==> src/rtl/fetch_stage.sv <==
// fetch_stage: owns the program counter, issues sequential word fetches to a
// one-cycle-latency instruction memory and queues {pc, instr} pairs for decode.
// Optional feature macro: FETCH_BYPASS_EN. When it is defined, a response that
// arrives while the queue is empty is shown on out_* in the same cycle.
module fetch_stage #(
    parameter logic [31:0] RESET_PC = 32'h0000_0000,
    parameter int          DEPTH    = 2
) (
    input  logic        clk,
    input  logic        rst,
    output logic [31:0] imem_addr,
    output logic        imem_rd_en,
    input  logic [31:0] imem_rdata,
    input  logic        redirect_valid,
    input  logic [31:0] redirect_pc,
    output logic        out_valid,
    input  logic        out_ready,
    output logic [31:0] out_instr,
    output logic [31:0] out_pc
);

    localparam int            AW      = $clog2(DEPTH);
    localparam int            CW      = AW + 1;
    localparam logic [CW-1:0] DEPTH_C = CW'(DEPTH);

    logic [31:0]   pc_q;
    logic          inflight;
    logic [31:0]   inflight_pc;
    logic [31:0]   fifo_pc    [DEPTH];
    logic [31:0]   fifo_instr [DEPTH];
    logic [CW-1:0] count;
    logic [AW-1:0] rd_ptr;
    logic [AW-1:0] wr_ptr;

    logic          fifo_empty;
    logic          byp;
    logic          deq;
    logic          pop;
    logic          push;
    logic [CW:0]   occ;

    assign fifo_empty = (count == '0);

`ifdef FETCH_BYPASS_EN
    // The returning word is visible directly when nothing older is queued.
    assign byp = fifo_empty & inflight;
`else
    assign byp = 1'b0;
`endif

    assign out_valid = !fifo_empty | byp;
    assign deq       = out_valid & out_ready;
    // A bypassed word handed to decode never enters the queue.
    assign pop       = deq & !fifo_empty;
    assign push      = inflight & !redirect_valid & !(byp & out_ready);

    // Occupancy the queue would have next cycle if the outstanding fetch lands;
    // only issue when there is guaranteed room for one more response.
    assign occ        = {1'b0, count} + {{CW{1'b0}}, inflight} - {{CW{1'b0}}, deq};
    assign imem_rd_en = rst & !redirect_valid & (occ < {1'b0, DEPTH_C});
    assign imem_addr  = pc_q;

    // Output mux: bypassed response first, else queue head; zero when idle.
    always_comb begin
        out_pc    = '0;
        out_instr = '0;
        if (byp) begin
            out_pc    = inflight_pc;
            out_instr = imem_rdata;
        end else if (!fifo_empty) begin
            out_pc    = fifo_pc[rd_ptr];
            out_instr = fifo_instr[rd_ptr];
        end
    end

    // Control state: PC, in-flight flag and queue pointers; redirect flushes all.
    always_ff @(posedge clk or negedge rst) begin
        if (!rst) begin
            pc_q     <= RESET_PC;
            inflight <= 1'b0;
            count    <= '0;
            rd_ptr   <= '0;
            wr_ptr   <= '0;
        end else if (redirect_valid) begin
            pc_q     <= redirect_pc & 32'hFFFF_FFFC;
            inflight <= 1'b0;
            count    <= '0;
            rd_ptr   <= '0;
            wr_ptr   <= '0;
        end else begin
            if (imem_rd_en) begin
                pc_q <= pc_q + 32'd4;
            end
            inflight <= imem_rd_en;
            if (push) begin
                wr_ptr <= wr_ptr + 1'b1;
            end
            if (pop) begin
                rd_ptr <= rd_ptr + 1'b1;
            end
            count <= count + CW'(push) - CW'(pop);
        end
    end

    // Data path: remember the fetched PC and store responses; no reset needed
    // because every read of this storage is qualified by control state.
    always_ff @(posedge clk) begin
        if (imem_rd_en) begin
            inflight_pc <= pc_q;
        end
        if (push) begin
            fifo_pc[wr_ptr]    <= inflight_pc;
            fifo_instr[wr_ptr] <= imem_rdata;
        end
    end

    // The issue rule makes a push into a full queue unreachable; flag it if not.
    a_no_overflow: assert property (@(posedge clk) disable iff (!rst)
        !(push && (count == DEPTH_C)));

endmodule

==> config.mk <==
export PLATFORM = ihp-sg13g2
export DESIGN_NAME = fetch_stage
export DESIGN_NICKNAME = d
export VERILOG_FILES = /design/src/rtl/fetch_stage.sv
export SDC_FILE = /design/constraint.sdc
export NUM_CORES = 1
export LEC_CHECK = 0
export BUFFER_PORTS_ARGS = -buffer_cell sg13g2_buf_2
export CAP_MARGIN = 20
export CORE_AREA = 18 18 191 194
export CTS_CLUSTER_DIAMETER = 120
export DETAILED_ROUTE_END_ITERATION = 8
export DIE_AREA = 0 0 209 212
export GPL_TIMING_DRIVEN = 1
export HOLD_SLACK_MARGIN = 0.03
export PLACE_DENSITY = 0.87
export SYNTH_ARGS = -nofsm -noshare
export SYNTH_HDL_FRONTEND = slang
export SYNTH_SLANG_ARGS = --single-unit
==> constraint.sdc <==
create_clock -name clk -period 1.55 [get_ports clk]
set_input_delay 0.0775 -clock clk [delete_from_list [all_inputs] [get_ports clk]]
set_output_delay 0.0775 -clock clk [all_outputs]
set_load 0.02 [all_outputs]
==> impl_metrics.tcl, run 1 <==
set metrics [dict create \
    grt_overflow 0 \
    dr.pass1.iters 4 \
    cts-root-buf "buf_8" \
    whs_path_depth 4 \
    run_status "complete, but fails checks" \
    fmax_mhz 712.3 \
    hold_violations 0 \
    hold_end "rd_ptr" \
    startpoint "rd_ptr" \
    tightest_slew_ns 0.3752 \
    final_nets 1321 \
    r2r_cells 6 \
    critPathMaxFanout 8 \
    fp.dieH_um 212 \
    netlist_instances 789 \
    cp_cell_sequence "buf_1 -> buf_1 -> nand2_1 -> a21oi_1 -> buf_2" \
    wl_per_cell_um 25.93 \
    tap_cells 0 \
    ys_types 35 \
    rsz0062_at_grt "false" \
    crit_path_start_kind "register" \
    grt_use_metal2 0.2556 \
    fillers 1222 \
    use_metal3 0.1493 \
    start_util 0.5479 \
    max_stage_delay_ns 0.26 \
    vias_per_cell 5.392 \
    row_count 46 \
    clock-sinks 189 \
    slew_viol_final 0 \
    grt_start_max_net_pins 17 \
    io-pin-count 166 \
    ir_worst_vdd_uv 6415 \
    antenna_cells 0 \
    area_growth_pct 32.13 \
    min-delay-start "out_ready" \
    h-tree-depth 5 \
    drtIter0Drc 324 \
    r2r-start "imem_addr[5]" \
    setup_tns_ns 0 \
    cts_buffer_depth 3 \
    hp-class "in -> reg" \
    period_share 0.9057 \
    syn_area_per_cell_um2 20.81 \
    syn_area_mm2 0.01642 \
    wl_um 32520 \
    cp_num_buf_inv 3 \
    tritoncts "done" \
    grt_pass1_wl_um 50330 \
    antenna_found_initial 0 \
    die_w_um 209 \
    vias 6761 \
    fin_crit_ns 1.404 \
    ant_nets 0 \
    cp_top_family "buffers and inverters" \
    p_leak_nw 702.8 \
    timing.rr.end "imem_addr[19]" \
    dp_hpwl_um 23450 \
    required_ns 1.47 \
    finalWorstSetupSlack_ns 0.1462 \
    ys.warnings.count 1 \
    p_per_area_mw_per_mm2 720.3 \
    maxCapViolCount 0 \
    busiest_layer "Metal2" \
    path_clk_slew_ns 0.03 \
    r2r_slack_ns 0.16 \
    ys_seq_area_frac 0.5640 \
    worstSetupEndpointType "primary output" \
    synth-seq-cells 189 \
    violations "max-fanout violations" \
    core-area_mm2 0.02996 \
    setup_violations 0 \
    clkLatencyLatePin_ns 0.38 \
    grt_pass1_vias 7250 \
    place_ws_ns 0.1214 \
    fp.dieArea_mm2 0.04431 \
    port_buffers 159 \
    track_usage 0.09840 \
    cts_buffers 49 \
    critPathArrivalTime_ns 1.33 \
    clock_skew_ns 0.009520 \
    drive_gt1_frac 0.2018 \
    drc 0 \
    relSlewSlack 0.8504 \
    use_metal4 0.001812 \
    path_common_cell "buf_1" \
    globalplace.congestion 0.5706 \
    worstSetupPathType "reg -> out" \
    holdWs_ns 0.04147 \
    slowest_stage "dfrbpq_2" \
    drv_fanout 1 \
]
==> Yosys cell counts (all sizes together) <==
master         n  area [µm²]
nor2           9       68.95
nor3           9       81.65
nor2b          5       45.36
dfrbpq       189        9259
and3           2       25.40
or3            1       14.52
dlygate4sd2    2       29.03
mux2         155        2814
and2           2       18.14
o21ai         30       272.2
nor4          17       326.6
nand3         12       108.9
nand2b        66       604.2
a21oi         65       595.1
or2            1       9.072
buf           64       709.4
nand4          9       97.98
and4           3       45.36
tiehi          1       7.258
tielo          1       7.258
a22oi          1       10.85
or4            2       29.03
xor2           2       29.03
inv           10       54.43
nand2        103       747.5
xnor2         28       406.4
==> registers in the layout, summed over array words and instances, names as in the netlist <==
name	count
inflight	1
fifo_instr	64
imem_addr	30
wr_ptr	1
rd_ptr	1
fifo_pc	60
inflight_pc	30
count	2
==> logic make-up after synthesis <==
kind of cell | after synthesis | synth area share
compound gates | 96 | 0.05349
xor+xnor | 30 | 0.02653
buf+inv | 76 | 0.04830
flops | 189 | 0.5640
mux | 155 | 0.1714
other cells | 2 | 0.0008842
simple gates | 241 | 0.1354
==> worst reg2reg max path, delay by kind of cell, from the launching register on <==
family	cells	stage delay [ns]
and+or+nand+nor	3	0.62
DFF	1	0.25
buffers and inverters	1	0.20
xor gates and xnor gates	1	0.12
AOI/OAI and AO/OA	1	0.07
==> worst max path at each step <==
| stage | endpoint | cells past startpoint |
|---|---|---|
| after CTS | out_pc[6] | 5 |
| after global routing | out_instr[22] | 5 |
| final | out_instr[16] | 5 |
| after detailed placement | inflight_pc[12] | 6 |
| after floorplan | imem_addr[27] | 7 |
| after global placement | imem_addr[26] | 5 |
==> repair_timing <==
action	in CTS	in global routing
endpoints found under the hold margin	100	0
pin swaps	1	0
hold buffers	65	0
setup endpoints to repair	2	23
setup buffers	2	0
gates cloned	0	0
resized for setup	2	2
==> final cells by class <==
class | count | area [µm²] | share of cell area
timing repair buffer | 323 | 3355 | 0.1547
tie | 158 | 1147 | 0.05286
multi-input combinational | 522 | 6354 | 0.2929
clock inverter | 3 | 16.33 | 0.0007528
sequential | 189 | 9261 | 0.4269
clock buffer | 49 | 1504 | 0.06934
inverter | 10 | 54.43 | 0.002509
==> cells in the final DEF (no fill, tap or decap), drive strengths merged, types with 12 or more instances in the layout <==
master	netlist	layout
dlygate4sd3	0	65
tiehi	1	154
o21ai	30	30
inv	10	13
nand2	103	103
nand2b	66	66
nand3	12	12
nor4	17	17
buf	64	307
mux2	155	155
xnor2	28	28
a21oi	65	65
dfrbpq	189	189
==> power by group <==
part           internal (W)  switching (W)
Sequential          0.00847       0.000591
Clock               0.00307        0.00147
Combinational       0.00117       0.000850
==> routing by layer <==
metal,share of wire,wire length [µm],vias up
Metal3,0.42,13710,117
Metal4,0.019,630,0
Metal1,-,-,3614
Metal2,0.56,18170,3030
Metal5,0,0,-
==> metrics by stage <==
step | util | power [W] | instance area [µm²] | instances
after floorplan | - | 0.01030 | 17550 | 945
after global placement | 0.6367 | 0.01086 | 19080 | 1134
after detailed placement | 0.6369 | 0.01100 | 19080 | 1135
after CTS | 0.7238 | 0.01566 | 21690 | 1254
after global routing | 0.7239 | 0.01618 | 21690 | 1254
final | 0.7239 | 0.01562 | 21690 | 1254
(Power assumes the default switching activity.)
==> inputs of run 2 (changes only) <==
Settings changed: CORE_AREA 18 18 191 194 to 20 20 193 196, DIE_AREA 0 0 209 212 to 0 0 213 216.
==> run 2 against run 1 <==
Against the previous run:
- the flow still finishes with violations (max-fanout violations)
- clock power grew 0.9%
- fmax shrank 1.2%
- die area grew 3.8%
- register-to-register slack is essentially flat
- largest power group unchanged
==> impl_metrics.tcl, run 2 (synthesis gave the netlist of run 1 again) <==
set metrics [dict create \
    hp-class "in -> reg" \
    final_common_cell "dfrbpq_1" \
    period_share 0.9167 \
    fp.dieH_um 216 \
    final_nets 1313 \
    drc 0 \
    cts_buffers 49 \
    max_stage_delay_ns 0.23 \
    p_sw_w 0.002953 \
    startpoint "rd_ptr" \
    run_status "complete, but fails checks" \
    h-tree-depth 5 \
    die_w_um 213 \
    grt_overflow 0 \
    largest_register_ffs 64 \
    antenna_found_initial 0 \
    critPathArrivalTime_ns 1.34 \
    dr.pass1.iters 4 \
    switching_share 0.1885 \
    tap_cells 0 \
    cp_cell_sequence "buf_1 -> buf_1 -> nand2_1 -> a21oi_1 -> buf_2" \
    track_usage 0.09465 \
    critPathMaxFanout 8 \
    min-delay-start "out_ready" \
    pwr-share-clk 0.292 \
    antenna_cells 0 \
    grt_start_max_net_pins 17 \
    p_leak_nw 676.8 \
    row_count 45 \
    cts_buffer_depth 3 \
    wl_um 33080 \
    r2r-start "inflight" \
    area_growth_pct 31.94 \
    path_common_cell "buf_1" \
    grt_pass1_vias 7288 \
    top_regs "fifo_instr x64, fifo_pc x60" \
    layout_common_cells "dfrbpq_1 (188), buf_2 (169), mux2_1 (154), tiehi (154), nand2_1 (103)" \
    fp.dieArea_mm2 0.04601 \
    clock-sinks 189 \
    slowest_stage "dfrbpq_2" \
    io-pin-count 166 \
    power_frac_seq 0.579 \
    core-area_mm2 0.02939 \
    relSlewSlack 0.8135 \
    slew_viol_final 0 \
    grt_pass1_wl_um 50450 \
    cts-root-buf "buf_8" \
    clock_skew_ns 0.009448 \
    setup_violations 0 \
    violations "max-fanout violations" \
    vias_per_cell 5.454 \
    fin_util 0.7369 \
    cp_top_family "buffers and inverters" \
    clkLatencyLatePin_ns 0.38 \
    tritoncts "done" \
    globalplace.congestion 0.5629 \
    ant_nets 0 \
    cp_num_buf_inv 3 \
    p_per_area_mw_per_mm2 723.1 \
    worstSetupPathType "reg -> out" \
    crit_path_start_kind "register" \
    tightest_slew_ns 0.4677 \
    holdWs_ns 0.05637 \
    vias 6796 \
    ir_worst_vdd_uv 6524 \
    drive_gt1_frac 0.2006 \
    p_int_w 0.01271 \
    fin_crit_ns 1.421 \
    required_ns 1.47 \
    wl_per_cell_um 26.55 \
    start_util 0.5585 \
    comb_power_share 0.129 \
    hold_violations 0 \
    path_clk_slew_ns 0.03 \
    dp_hpwl_um 23230 \
    maxCapViolCount 0 \
    drtIter0Drc 260 \
    fmax_mhz 703.8 \
    drv_fanout 1 \
    port_buffers 159 \
    top_register "fifo_instr" \
    worstSetupEndpointType "primary output" \
]
## run 2: cell types whose count changed in the layout (fill, tap and decap cells not counted)
cell | before | now
a21oi_1 | 64 | 63
buf_4 | 3 | 2
buf_1 | 75 | 72
dlygate4sd3_1 | 65 | 64
a21oi_2 | 1 | 2
buf_8 | 38 | 41
buf_2 | 175 | 169
## run 2: layer usage
metal | part of all wire | up-vias | wire length [µm] | GRT usage
Metal1 | - | 3606 | - | -
Metal2 | 0.53 | 3077 | 17530 | 0.2359
Metal3 | 0.44 | 111 | 14670 | 0.1496
Metal4 | 0.026 | 2 | 861 | 0.001986
Metal5 | 0.00045 | - | 15 | 0
## run 2: repair_timing
action                                 4_1_cts  5_1_grt
resized for setup                            1        3
endpoints found under the hold margin       98        0
pin swaps                                    1        2
gates cloned                                 0        0
hold buffers                                64        0
setup buffers                                1        1
setup endpoints to repair                   17       14
## run 2: final cells by class
class | instances | area (µm²)
Multi-Input combinational cell | 522 | 6359
Inverter | 10 | 54.43
Timing Repair Buffer | 315 | 3319
Sequential cell | 189 | 9261
Fill cell | 1149 | 7733
Tie cell | 158 | 1147
Clock inverter | 3 | 16.33
Clock buffer | 49 | 1504
## run 2: path summary, 6_finish.rpt
kind                            slack (ns)         endpoint  depth (start not counted)
worst max-delay path                  0.13    out_instr[19]                          5
worst min-delay path                  0.06         count[0]                          5
worst max register to register        0.16  inflight_pc[11]                          6
worst min register to register        0.31   fifo_pc[1][23]                          1
max in group asynchronous             0.78    imem_addr[15]                          4
min in group asynchronous             0.30    imem_addr[26]                          2
## run 2: power groups by stage
stage          Combinational [W]  Clock, W  Sequential [W]
2_1_floorplan            0.00138         0         0.00892
3_3_place_gp             0.00182         0         0.00905
3_5_place_dp             0.00187         0         0.00911
4_1_cts                  0.00201   0.00461         0.00907
5_1_grt                  0.00221   0.00481         0.00918
6_report                 0.00202   0.00458         0.00906
## run 2: worst reg2reg max path, delay by kind of cell (launching register included)
kind            cells  stage delay [ns]
flops               1             0.23
compound gates      2             0.29
simple gates        1             0.11
buf+inv             2             0.41
mux                 1             0.22
## run 2: metrics by stage
step / instances / power [W] / setup WS [ns] / area [µm²] / setup TNS [ns]
floorplan: 945 / 0.01030 / 0.3463 / 17550 / 0
global placement: 1128 / 0.01087 / 0.2046 / 19060 / 0
detailed placement: 1128 / 0.01097 / 0.1804 / 19060 / 0
CTS: 1245 / 0.01569 / 0.04115 / 21640 / 0
global route: 1246 / 0.01621 / -0.006302 / 21660 / -0.006302
finish: 1246 / 0.01566 / 0.1291 / 21660 / 0
==> inputs of run 3 (changes only) <==
Settings changed: GPL_ROUTABILITY_DRIVEN set to 0, PLACE_DENSITY 0.87 to 0.81.
==> run 3 against run 2 <==
Against the previous run:
- the run still ends with max-fanout violations unresolved
- non-clock buffer count rose by 4
- final cell count rose by 0.32%
- sequential power barely moved
- register-to-register slack got worse by 0.03 ns
- sequential cell count did not move
- worst setup slack got worse by 0.0024 ns
- critical path type is now reg -> reg
- critical endpoint is now imem_addr[30]
- highest routed layer is now Metal4
==> impl_metrics.tcl, run 3 (synthesis gave the netlist of run 1 again) <==
set metrics [dict create \
    run_status "complete, but fails checks" \
    violations "max-fanout violations" \
    cp_cell_sequence "o21ai_1 -> a22oi_1 -> buf_1 -> buf_1 -> or4_1 -> nand2_1 -> nand4_1" \
    cts_buffers 49 \
    tritoncts "done" \
    dp_hpwl_um 23030 \
    clock_skew_ns 0.006706 \
    core-area_mm2 0.02939 \
    port_buffers 159 \
    row_count 45 \
    grt_overflow 0 \
    top_register "fifo_instr" \
    fp.dieH_um 216 \
    p_per_area_mw_per_mm2 718.6 \
    fmax_mhz 702.6 \
    crit_path_start_kind "register" \
    holdWs_ns 0.08351 \
    clock-sinks 189 \
    vias_per_cell 5.401 \
    setup_violations 0 \
    clkLatencyLatePin_ns 0.37 \
    finalInstanceArea_mm2 0.02165 \
    cts_buffer_depth 3 \
    grt_pass1_wl_um 48450 \
    final_common_cell "dfrbpq_1" \
    slew_viol_final 0 \
    max_stage_delay_ns 0.33 \
    grt_use_metal2 0.2194 \
    layout_common_cells "dfrbpq_1 (188), buf_2 (175), mux2_1 (154), tiehi (154), nand2_1 (103)" \
    track_usage 0.09027 \
    die_w_um 213 \
    top_regs "fifo_instr x64, fifo_pc x60" \
    use_metal4 0.0007566 \
    busiest_layer "Metal2" \
    antenna_found_initial 0 \
    worstSetupPathType "reg -> reg" \
    relSlewSlack 0.8482 \
    start_util 0.5585 \
    drive_gt1_frac 0.2016 \
    setup_tns_ns 0 \
    tightest_slew_ns 0.3806 \
    maxCapViolCount 0 \
    hp-class "in -> async" \
    final_nets 1317 \
    wl_um 31320 \
    largest_register_ffs 64 \
    use_metal3 0.1479 \
    drv_fanout 1 \
    dr.pass1.iters 5 \
    fp.dieArea_mm2 0.04601 \
    drtIter0Drc 288 \
    cts-root-buf "buf_8" \
    grt_start_max_net_pins 17 \
    area_growth_pct 31.91 \
    worstSetupEndpointType "register" \
    vias 6751 \
    antenna_cells 0 \
    path_common_cell "buf_1" \
    h-tree-depth 5 \
    fin_crit_ns 1.423 \
    path_clk_slew_ns 0.03 \
    drc 0 \
    place_area_mm2 0.01903 \
    critPathArrivalTime_ns 1.66 \
    hold_violations 0 \
    slowest_stage "or4_1" \
    rsz0062_at_grt "false" \
    required_ns 1.79 \
    ant_nets 0 \
    critPathMaxFanout 6 \
    wl_per_cell_um 25.06 \
    io-pin-count 166 \
    p_leak_nw 663.7 \
    period_share 0.9182 \
    fin_util 0.7367 \
    grt_pass1_vias 7116 \
    ir_worst_vdd_uv 11760 \
    tap_cells 0 \
]
## run 3: cell count changes in the layout (fill, tap and decap cells not counted)
cell | before | now
a21oi_2 | 2 | 1
buf_2 | 169 | 175
dlygate4sd3_1 | 64 | 65
a21oi_1 | 63 | 64
buf_8 | 41 | 38
## run 3: power by group
group          switching (W)  internal, W
combinational       0.000817      0.00117
clock                0.00146      0.00307
sequential          0.000578      0.00847
## run 3: worst paths after layout
| kind | from | to | slack (ns) | cells past startpoint |
|---|---|---|---|---|
| worst max-delay path | inflight | imem_addr[30] | 0.13 | 7 |
| worst min-delay path | rst | rd_ptr | 0.08 | 2 |
| worst max register to register | inflight | imem_addr[30] | 0.13 | 7 |
| worst min register to register | fifo_pc[1][25] | fifo_pc[1][25] | 0.31 | 1 |
| max in group asynchronous | rst | imem_addr[5] | 0.92 | 4 |
| min in group clk | rst | inflight | 0.08 | 3 |
## run 3: cell type report
cell class	instances	area (µm²)
Inverter	10	54.43
Multi-Input combinational cell	522	6354
Tie cell	158	1147
Fill cell	1207	7738
Timing Repair Buffer	319	3319
Sequential cell	189	9261
Clock buffer	49	1504
Clock inverter	3	16.33
## run 3: layer usage
| metal | routed length, µm | part of all wire | vias up |
|---|---|---|---|
| Metal4 | 589 | 0.019 | 0 |
| Metal5 | 0 | 0 | - |
| Metal2 | 16390 | 0.52 | 3030 |
| Metal3 | 14340 | 0.46 | 102 |
| Metal1 | - | - | 3619 |
## run 3: through the flow
stage	instances	setup WS (ns)	power (W)
floorplan	945	0.3463	0.01030
global placement	1129	0.2008	0.01086
detailed placement	1129	0.2016	0.01096
CTS	1246	0.005795	0.01560
global route	1250	0.007654	0.01615
finish	1250	0.1267	0.01556
## run 3: worst max-delay path, delay by kind of cell (launching register included)
family | cells | cell delay [ns]
flip-flops | 1 | 0.22
buffers and inverters | 2 | 0.29
AO/OA/AOI/OAI | 2 | 0.29
AND/OR/NAND/NOR | 3 | 0.49
## run 3: repair_timing
item | in CTS | in global routing
hold buffers | 65 | 0
gates resized for setup | 0 | 4
endpoints found under the setup margin | 0 | 45
setup buffers | 0 | 4
hold endpoints to repair | 96 | 0
